===== config.mk =====
export PLATFORM = ihp-sg13g2
export DESIGN_NAME = div_iter
export DESIGN_NICKNAME = d
export VERILOG_FILES = /design/src/rtl/div_iter_pkg.sv /design/src/rtl/div_step.sv /design/src/rtl/div_iter.sv
export SDC_FILE = /design/constraint.sdc
export NUM_CORES = 1
export LEC_CHECK = 0
export ABC_AREA = 1
export BUFFER_PORTS_ARGS = -buffer_cell sg13g2_buf_4
export CAP_MARGIN = 25
export CORE_MARGIN = 20
export CORE_UTILIZATION = 40
export CTS_BUF_LIST = sg13g2_buf_4
export DETAILED_ROUTE_END_ITERATION = 8
export PLACE_DENSITY = 0.67
export SLEW_MARGIN = 10
export SYNTH_ARGS = -nofsm -noshare
export SYNTH_HDL_FRONTEND = slang
export SYNTH_SLANG_ARGS = --single-unit

===== constraint.sdc =====
create_clock -name clk -period 4.7 [get_ports clk]
set_input_delay 0.235 -clock clk [delete_from_list [all_inputs] [get_ports clk]]
set_output_delay 0.235 -clock clk [all_outputs]
set_load 0.1 [all_outputs]

===== src/rtl/div_iter_pkg.sv =====
// Shared definitions for the iterative signed divider: FSM state
// encodings and default sizing.
package div_iter_pkg;

    localparam int DIV_WIDTH_DEF = 32;
    localparam int DIV_CNT_W_DEF = 6;

    localparam logic [1:0] ST_IDLE    = 2'd0;
    localparam logic [1:0] ST_RUN     = 2'd1;
    localparam logic [1:0] ST_FIXUP   = 2'd2;
    localparam logic [1:0] ST_SPECIAL = 2'd3;

endpackage


===== src/rtl/div_step.sv =====
// One non-restoring division step: adds or subtracts the divisor magnitude
// from a WIDTH+1-bit partial remainder and derives the quotient bit.
module div_step
    import div_iter_pkg::*;
#(
    parameter int WIDTH = DIV_WIDTH_DEF
) (
    input  logic [WIDTH:0]   part_rem,
    input  logic [WIDTH-1:0] dvsr,
    input  logic             add_sel,
    output logic [WIDTH:0]   next_rem,
    output logic             q_bit
);

    // A negative partial remainder is restored by adding, otherwise subtract.
    always_comb begin
        if (add_sel) begin
            next_rem = part_rem + {1'b0, dvsr};
        end else begin
            next_rem = part_rem - {1'b0, dvsr};
        end
        q_bit = ~next_rem[WIDTH];
    end

endmodule


===== src/rtl/div_iter.sv =====
// Iterative signed divider: one quotient bit per clock by non-restoring
// division on operand magnitudes, followed by a sign fix-up cycle.
// Divide-by-zero and INT_MIN / -1 short-circuit through a single
// SPECIAL cycle and raise the exception flag.
module div_iter
    import div_iter_pkg::*;
#(
    parameter int WIDTH = DIV_WIDTH_DEF,
    parameter int CNT_W = DIV_CNT_W_DEF
) (
    input  logic             clk,
    input  logic             reset,
    input  logic             start,
    input  logic [WIDTH-1:0] dividend,
    input  logic [WIDTH-1:0] divisor,
    output logic [WIDTH-1:0] quotient,
    output logic [WIDTH-1:0] remainder,
    output logic             exception,
    output logic             ready,
    output logic             busy
);

    localparam logic [WIDTH-1:0] ONE      = {{(WIDTH-1){1'b0}}, 1'b1};
    localparam logic [WIDTH-1:0] INT_MIN  = {1'b1, {(WIDTH-1){1'b0}}};
    localparam logic [WIDTH-1:0] NEG_ONE  = {WIDTH{1'b1}};
    localparam logic [CNT_W-1:0] CNT_ONE  = {{(CNT_W-1){1'b0}}, 1'b1};
    localparam logic [CNT_W-1:0] CNT_LAST = CNT_W'(WIDTH);

    logic [1:0]       state_q, state_d;
    logic [CNT_W-1:0] cnt_q, cnt_d;
    logic [WIDTH:0]   rem_q, rem_d;
    logic [WIDTH-1:0] quot_q, quot_d;
    logic [WIDTH-1:0] dvsr_q, dvsr_d;
    logic             neg_quot_q, neg_quot_d;
    logic             neg_rem_q, neg_rem_d;

    logic [WIDTH-1:0] quotient_q, quotient_d;
    logic [WIDTH-1:0] remainder_q, remainder_d;
    logic             exception_q, exception_d;
    logic             ready_q, ready_d;
    logic             busy_q, busy_d;

    logic [WIDTH-1:0] dividend_mag;
    logic [WIDTH-1:0] divisor_mag;
    logic             div_by_zero;
    logic             overflow;
    logic [WIDTH:0]   step_part;
    logic             step_add;
    logic [WIDTH:0]   step_next;
    logic             step_qbit;
    logic [WIDTH-1:0] fixed_rem;
    logic [CNT_W-1:0] cnt_inc;

    // Operand magnitudes and the two exceptional operand combinations.
    always_comb begin
        dividend_mag = dividend[WIDTH-1] ? (~dividend + ONE) : dividend;
        divisor_mag  = divisor[WIDTH-1]  ? (~divisor + ONE)  : divisor;
        div_by_zero  = (divisor == '0);
        overflow     = (dividend == INT_MIN) && (divisor == NEG_ONE);
    end

    // Feed the shared step unit: shifted remainder while iterating,
    // unshifted remainder with a forced add for the final correction.
    always_comb begin
        if (state_q == ST_FIXUP) begin
            step_part = rem_q;
            step_add  = 1'b1;
        end else begin
            step_part = {rem_q[WIDTH-1:0], quot_q[WIDTH-1]};
            step_add  = rem_q[WIDTH];
        end
        fixed_rem = rem_q[WIDTH] ? step_next[WIDTH-1:0] : rem_q[WIDTH-1:0];
        cnt_inc   = cnt_q + CNT_ONE;
    end

    div_step #(
        .WIDTH (WIDTH)
    ) u_step (
        .part_rem (step_part),
        .dvsr     (dvsr_q),
        .add_sel  (step_add),
        .next_rem (step_next),
        .q_bit    (step_qbit)
    );

    // Next-state logic: a start always wins and recaptures the operands,
    // which silently abandons any operation still in flight.
    always_comb begin
        state_d     = state_q;
        cnt_d       = cnt_q;
        rem_d       = rem_q;
        quot_d      = quot_q;
        dvsr_d      = dvsr_q;
        neg_quot_d  = neg_quot_q;
        neg_rem_d   = neg_rem_q;
        quotient_d  = quotient_q;
        remainder_d = remainder_q;
        exception_d = exception_q;
        ready_d     = 1'b0;
        busy_d      = busy_q;

        if (start) begin
            busy_d     = 1'b1;
            cnt_d      = '0;
            dvsr_d     = divisor_mag;
            neg_quot_d = dividend[WIDTH-1] ^ divisor[WIDTH-1];
            neg_rem_d  = dividend[WIDTH-1];
            if (div_by_zero) begin
                state_d = ST_SPECIAL;
                quot_d  = '0;
                rem_d   = {1'b0, dividend};
            end else if (overflow) begin
                state_d = ST_SPECIAL;
                quot_d  = INT_MIN;
                rem_d   = '0;
            end else begin
                state_d = ST_RUN;
                quot_d  = dividend_mag;
                rem_d   = '0;
            end
        end else begin
            case (state_q)
                ST_RUN: begin
                    rem_d  = step_next;
                    quot_d = {quot_q[WIDTH-2:0], step_qbit};
                    cnt_d  = cnt_inc;
                    if (cnt_inc == CNT_LAST) begin
                        state_d = ST_FIXUP;
                    end
                end
                ST_FIXUP: begin
                    quotient_d  = neg_quot_q ? (~quot_q + ONE) : quot_q;
                    remainder_d = neg_rem_q ? (~fixed_rem + ONE) : fixed_rem;
                    exception_d = 1'b0;
                    ready_d     = 1'b1;
                    busy_d      = 1'b0;
                    cnt_d       = '0;
                    state_d     = ST_IDLE;
                end
                ST_SPECIAL: begin
                    quotient_d  = quot_q;
                    remainder_d = rem_q[WIDTH-1:0];
                    exception_d = 1'b1;
                    ready_d     = 1'b1;
                    busy_d      = 1'b0;
                    state_d     = ST_IDLE;
                end
                default: begin
                    state_d = ST_IDLE;
                end
            endcase
        end
    end

    // State and output registers with asynchronous clear.
    always_ff @(posedge clk or posedge reset) begin
        if (reset) begin
            state_q     <= ST_IDLE;
            cnt_q       <= '0;
            rem_q       <= '0;
            quot_q      <= '0;
            dvsr_q      <= '0;
            neg_quot_q  <= 1'b0;
            neg_rem_q   <= 1'b0;
            quotient_q  <= '0;
            remainder_q <= '0;
            exception_q <= 1'b0;
            ready_q     <= 1'b0;
            busy_q      <= 1'b0;
        end else begin
            state_q     <= state_d;
            cnt_q       <= cnt_d;
            rem_q       <= rem_d;
            quot_q      <= quot_d;
            dvsr_q      <= dvsr_d;
            neg_quot_q  <= neg_quot_d;
            neg_rem_q   <= neg_rem_d;
            quotient_q  <= quotient_d;
            remainder_q <= remainder_d;
            exception_q <= exception_d;
            ready_q     <= ready_d;
            busy_q      <= busy_d;
        end
    end

    assign quotient  = quotient_q;
    assign remainder = remainder_q;
    assign exception = exception_q;
    assign ready     = ready_q;
    assign busy      = busy_q;

endmodule


==> results by group, run 1 <==
Run status
  • Failing checks: fanout limit
  • Status: finished with violations

Clock network
  • CTS clk-pin slew, worst paths: approximately 0.05 ns
  • H-tree depth: 5
  • Sink Count: 174
  • Post-CTS resize count: 0
  • Clk root buf: buf_4
  • CTS buffer count: about 50
  • Clock Path Buffers: 3
  • Clock latency on the worst-skew pair: 0.41 ns
  • Post-CTS setup buffer count: 0
  • CTS tree: done

Pwr
  • Net Sw Frac: 42.6%
  • Worst VDD drop: 11.1 mV
  • Combinational fraction of design power: 51.2%
  • Sequential power share: 38.0%
  • Leak: 2070 nW
  • Sw Pwr: 3.15 mW
  • Power per Cell Area: 286 mW/mm^2
  • Internal power: 4.23 mW
  • Clock power frac: 10.8%
  • Total power draw: 7.38 mW

STA
  • Max Fclk: around 0.24 GHz
  • TNS Setup: 0 ns
  • Worst-margin pin slew: 0.504 ns
  • Fin crit share: 87.3%
  • Worst slew margin: about four fifths
  • Max-fanout violation count: 1
  • Min Clock Period, post-route: 4.10 ns
  • Fin Hold WS: around 0.048 ns
  • Post-route setup slack: 0.597 ns
  • Final setup fails: 0
  • Unrepaired setup endpoints after global routing: false
  • Pins Over Slew Limit: 0
  • Clk_skew: ~0.020 ns
  • Final Hold Viols: 0

Critical path
  • Critical Path End: remainder[31]$_DFFE_PP0P_
  • CP Class: register to register
  • Worst setup EP type: register
  • CP required: 4.99 ns
  • R2R cell count: 38
  • FF-to-FF Start: state_q[0]$_DFFE_PP0P_
  • Slowest cell on crit path: dfrbpq_1
  • R2R Setup Slk: 0.60 ns
  • CP top delay family: simple AND/OR/NAND/NOR gates
  • WP data arrival: 4.40 ns
  • Worst path most repeated cell: nand2_2
  • CP Depth: 38
  • Startpoint type of the worst setup path: register
  • Critical path's largest stage delay: about 0.31 ns
  • Worst path bufs/invs: 5
  • Critical Path Source: state_q[0]$_DFFE_PP0P_
  • CP Max Fanout: 8
  • Reg-to-Reg End: remainder[31]$_DFFE_PP0P_

Placed design
  • Setup WS pre-CTS: 0.408 ns
  • Routability congestion estimate: between 0.5 and 0.6
  • Dpl cells: 1932
  • DP HPWL: around 43 mm
  • Port Buffer Count: 133

GRT
  • Vias in the first global route: ~12000
  • Global Route Usage Sum: 8.51%
  • Pin count of the biggest net entering global routing: 17
  • First-pass GRT wire length: 80.3 mm
  • Gr ovfl total: 0
  • Initial antenna violation count: 0

Cells and area
  • Most common cell after layout, fill and taps aside: nand2_1
  • Share of cells above drive strength 1: between 10% and 20%
  • Fillers: ~3600
  • # diodes: 0
  • Area Growth Syn to Fin: 11.0%
  • Commonest cells after routing, fill and taps aside: nand2_1, nor2_1, a21oi_1, inv_1, buf_4
  • Layout Nets: 2059
  • Fin cells: 2004

Synth
  • Post-synthesis mux area share: 0%
  • Compound-Gate Fraction of Synth Area: 17.4%
  • Register area share after synthesis: 36.7%
  • Yosys top cell area share: 36.7%
  • Syn Area/Cell: 13.0 um^2
  • Synth Net Count: 1856
  • Simple-Gate Fraction of Synth Area: between 20 and 30%
  • Gate Count Post-Synth: 1789
  • Synth area leader: dfrbpq_1
  • XOR/XNOR Fraction of Synth Area: 10.1%
  • Main combinational cell family by area after synthesis: simple AND/OR/NAND/NOR gates
  • Top cells by area, synth: dfrbpq_1, nand2_1, a21oi_1, xnor2_1, nor2_1
  • Mapped cell area: ~0.023 mm^2
  • FF+latch count, synth: 174
  • Post-synthesis cell type count: 39
  • Ys Warns: 1

Die
  • Die Footprint: approximately 0.079 mm^2
  • Die X: roughly 280 um
  • Well Taps: 0
  • DIE HEIGHT: between 200 and 300 um
  • CORE AREA: 0.0573 mm^2
  • Row count: between 60 and 70
  • Io pins: 134
  • Initial Utilization: 40.5%

Detailed routing
  • Drt wl/cell: approximately 26 um
  • Drt first pass iters: 5
  • DRC: 0
  • Final ANT Viol Nets: 0
  • Vias per cell: between 6 and 7
  • Total number of vias: 12310
  • Drt total wl: 52.0 mm
  • Detailed Route Iter0 Violations: 840

Flow run
  • Max cap viols: 0

Worst hold path
  • HP Class: primary input to register
==> routing by layer <==
metal | wire length (um) | part of all wire, % | vias to the layer above | global-route usage (%)
Metal2 | 28200 | 54 | 5635 | 22.3
Metal5 | 0 | 0 | - | 0
Metal1 | - | - | 6329 | -
Metal3 | 21600 | 41 | 346 | 12.7
Metal4 | 2240 | 4.3 | 0 | 0.0813
==> registers in the layout, summed over array words and instances (netlist names), 2 cells and up <==
name	cells
rem_q	33
dvsr_q	32
quot_q	32
quotient	32
remainder	32
cnt_q	6
state_q	2
==> worst register-to-register path: cells and delay by family, from the launching register on <==
kind	cells	stage delay (ns)
AOI/OAI and AO/OA	3	0.33
buffers and inverters	5	0.58
xor gates and xnor gates	1	0.10
and+or+nand+nor	29	2.66
DFF	1	0.31
==> per-stage QoR <==
| step | instance area (um^2) | util, % |
|---|---|---|
| final | 25800 | 45.0 |
| after global placement | 24800 | 43.4 |
| after global routing | 25800 | 45.0 |
| after CTS | 25700 | 44.8 |
| after detailed placement | 24800 | 43.4 |
| after floorplan | 23200 | - |
==> cells by family after synthesis <==
| family | count (synthesis) |
|---|---|
| AOI/OAI and AO/OA | 418 |
| xor gates and xnor gates | 162 |
| buffers and inverters | 308 |
| DFF | 174 |
| and+or+nand+nor | 727 |
==> power groups by stage <==
stage	registers (mW)	clock network (mW)	logic, mW
floorplan	3.53	0	2.17
finish	2.81	0.795	3.78
CTS	2.81	0.802	3.76
global placement	2.83	0	3.70
global route	2.85	0.870	4.13
detailed placement	2.84	0	3.75
==> layout make-up <==
type                            instances  area (um^2)  share of cell area [%]
Clock inverter                         14         76.2                   0.296
Multi-Input combinational cell       1307        12300                    47.9
Timing Repair Buffer                  282         3100                    12.0
Sequential cell                       174         8520                    33.1
Inverter                              178         1020                    3.96
Clock buffer                           49          711                    2.76
==> Yosys cell counts, drive strengths merged <==
cell type    count
dlygate4sd2      1
nand2b          46
nor4             2
nor2b            7
xnor2          108
and3             1
dfrbpq         174
a22oi           61
nor2           235
a21oi          197
buf            129
a21o            16
a221oi           5
and2             5
nor3            25
or4              1
or2              8
or3              2
inv            178
nand3           68
nand4           10
nand2          312
o21ai          139
nand3b           5
xor2            54
==> worst min-delay path by stage <==
stage | startpoint | to | slack (ns) | cells after the start
after floorplan | cnt_q[2]$_DFFE_PP0P_ | cnt_q[2]$_DFFE_PP0P_ | 0.26 | 2
after global placement | cnt_q[2]$_DFFE_PP0P_ | cnt_q[2]$_DFFE_PP0P_ | 0.28 | 2
after detailed placement | cnt_q[5]$_DFFE_PP0P_ | cnt_q[5]$_DFFE_PP0P_ | 0.29 | 2
after CTS | divisor[0] | dvsr_q[0]$_DFFE_PP0P_ | 0.001 | 3
after global routing | dividend[13] | rem_q[13]$_DFFE_PP0P_ | 0.0003 | 3
final | dividend[9] | rem_q[9]$_DFFE_PP0P_ | 0.05 | 3
==> what timing repair did <==
| action | 4_1_cts | 5_1_grt |
|---|---|---|
| setup endpoints to repair | 0 | 0 |
| hold buffers | 2 | 7 |
| endpoints found under the hold margin | 2 | 7 |
Power figures use the tool's default switching activity.
==> inputs of run 2 (changes only) <==
--- a/config.mk
+++ b/config.mk
@@ -7,12 +7,12 @@
 export LEC_CHECK = 0
 export ABC_AREA = 1
 export BUFFER_PORTS_ARGS = -buffer_cell sg13g2_buf_4
-export CAP_MARGIN = 25
+export CAP_MARGIN = 5
 export CORE_MARGIN = 20
-export CORE_UTILIZATION = 40
+export CORE_UTILIZATION = 32
 export CTS_BUF_LIST = sg13g2_buf_4
 export DETAILED_ROUTE_END_ITERATION = 8
-export PLACE_DENSITY = 0.67
+export PLACE_DENSITY = 0.57
 export SLEW_MARGIN = 10
 export SYNTH_ARGS = -nofsm -noshare
 export SYNTH_HDL_FRONTEND = slang
==> constraint.sdc (replaced) <==
create_clock -name clk -period 4 [get_ports clk]
set_input_delay 0.2 -clock clk [delete_from_list [all_inputs] [get_ports clk]]
set_output_delay 0.2 -clock clk [all_outputs]
set_load 0.1 [all_outputs]
==> results by group, run 2 (synthesis results as in run 1) <==
Worst hold path
  • Hold path startpoint: divisor[22]
  • Hold worst-path end: dvsr_q[22]$_DFFE_PP0P_
  • HP Class: primary input to register
  • Hold path cells: 3

Critical path
  • WP data arrival: 3.98 ns
  • CP Max Fanout: 4
  • Worst path most repeated cell: nand2_2
  • Critical path's largest stage delay: about 0.21 ns
  • FF-to-FF Start: dvsr_q[1]$_DFFE_PP0P_
  • Worst setup EP type: register
  • R2R Setup Slk: 0.33 ns
  • R2R cell count: 37
  • CP Class: register to register
  • CP top delay family: simple AND/OR/NAND/NOR gates
  • Reg-to-Reg End: remainder[31]$_DFFE_PP0P_
  • CP required: 4.31 ns
  • Slowest cell on crit path: dfrbpq_1
  • Startpoint type of the worst setup path: register
  • Worst path bufs/invs: 1

Run status
  • Status: finished with violations
  • Failing checks: fanout limit

Placed design
  • Routability congestion estimate: 0.503
  • Cell area after placement: 0.0250 mm^2
  • DP HPWL: 47.1 mm
  • Setup WS pre-CTS: 0.0760 ns
  • Port Buffer Count: 133
  • Dpl cells: 1955

Detailed routing
  • Total number of vias: roughly 12000
  • Detailed Route Iter0 Violations: 557
  • Vias per cell: 6.05
  • Drt total wl: 56.9 mm
  • Final ANT Viol Nets: 0
  • Drt wl/cell: 27.7 um
  • DRC: 0
  • Drt first pass iters: 5

Pwr
  • Combinational fraction of design power: between 50% and 60%
  • Sw Pwr: between 3 and 4 mW
  • Clock power frac: 10.6%
  • Leak: 2900 nW
  • Net Sw Frac: between 40% and 50%
  • Internal power: 5.04 mW
  • Power per Cell Area: 333 mW/mm^2
  • Sequential power share: between 30% and 40%
  • Total power draw: 8.82 mW
  • Worst VDD drop: 17.3 mV

GRT
  • GR Layer Usage Metal2: 18.2%
  • Metal4 global-route usage: 0.0626%
  • Initial antenna violation count: 0
  • Busiest grt layer: Metal2
  • Vias in the first global route: 12786
  • Gr ovfl total: 0
  • Global Route Usage Sum: ~7.7%
  • Pin count of the biggest net entering global routing: 17
  • Metal3 GRT Util: 13.1%
  • First-pass GRT wire length: roughly 86 mm

Die
  • Row count: 70
  • Io pins: ~130
  • Die X: slightly above 300 um
  • DIE HEIGHT: 309 um
  • Well Taps: 0
  • CORE AREA: 0.0711 mm^2
  • Initial Utilization: 32.6%
  • Die Footprint: 0.0957 mm^2

STA
  • Clk_skew: 0.0196 ns
  • Max Fclk: 0.272 GHz
  • Pins Over Slew Limit: 0
  • Fin Hold WS: approximately 0.028 ns
  • Worst-margin pin slew: 0.468 ns
  • Worst slew margin: around 80%
  • Final Hold Viols: 0
  • Post-route setup slack: 0.328 ns
  • TNS Setup: 0 ns
  • Min Clock Period, post-route: roughly 3.7 ns
  • Fin crit share: 91.8%
  • Max-fanout violation count: 1
  • Final setup fails: 0

Clock network
  • CTS tree: done
  • Clk root buf: buf_4
  • H-tree depth: 5
  • CTS buffer count: around 50
  • CTS clk-pin slew, worst paths: approximately 0.06 ns
  • Clock Path Buffers: 3
  • Clock latency on the worst-skew pair: 0.42 ns
  • Sink Count: approximately 170

Cells and area
  • Area Growth Syn to Fin: 14.0%
  • Share of cells above drive strength 1: 14.1%
  • Final Core Density: 37.2%
  • Largest reg by FF count: rem_q
  • Commonest cells after routing, fill and taps aside: nand2_1, nor2_1, a21oi_1, buf_4, inv_1
  • Fin cells: just over 2000
  • Layout Nets: between 2000 and 2500
  • Largest register FFs: 33
  • Most common cell after layout, fill and taps aside: nand2_1
  • # diodes: 0
  • Post-route cell area: between 0.02 and 0.03 mm^2

Flow run
  • Max cap viols: 0
-- run 2: worst max-delay path by stage --
stage,end,slack [ns],depth (start not counted),startpoint
floorplan,busy$_DFFE_PP0P_,0.64,1,reset
global placement,rem_q[18]$_DFFE_PP0P_,0.16,32,divisor[1]
detailed placement,rem_q[18]$_DFFE_PP0P_,0.08,32,divisor[1]
CTS,rem_q[18]$_DFFE_PP0P_,0.13,33,divisor[1]
global route,remainder[31]$_DFFE_PP0P_,-0.01,40,dvsr_q[0]$_DFFE_PP0P_
finish,remainder[31]$_DFFE_PP0P_,0.33,37,dvsr_q[1]$_DFFE_PP0P_
-- run 2: routing by layer --
layer	wire length [um]	share of wire, %
Metal2	28800	51
Metal3	26200	46
Metal4	1940	3.4
Metal5	0	0
-- run 2: final cells by class --
type / instances / area, um^2
Multi-Input combinational cell: 1307 / 12400
Fill cell: 4714 / 44700
Inverter: 178 / 1020
Timing Repair Buffer: 335 / 3760
Clock inverter: 14 / 76.2
Clock buffer: 49 / 711
Sequential cell: 174 / 8530
-- run 2: timing repair --
action,in CTS,in global routing
setup endpoints to repair,0,59
resized for setup,0,11
setup buffers,0,5
endpoints found under the hold margin,25,10
hold buffers,25,9
-- run 2: worst min-delay path, cell delays in order --
cell and delay, ns:
buf_4 0.06, xnor2_1 0.10, a21oi_1 0.05
-- run 2: power groups by stage --
stage          sequential, mW  combinational, mW  clock (mW)
2_1_floorplan            4.15               2.55           0
3_3_place_gp             3.36               4.48           0
3_5_place_dp             3.35               4.51           0
4_1_cts                  3.33               4.54       0.951
5_1_grt                  3.37               4.98        1.03
6_report                 3.32               4.57       0.938
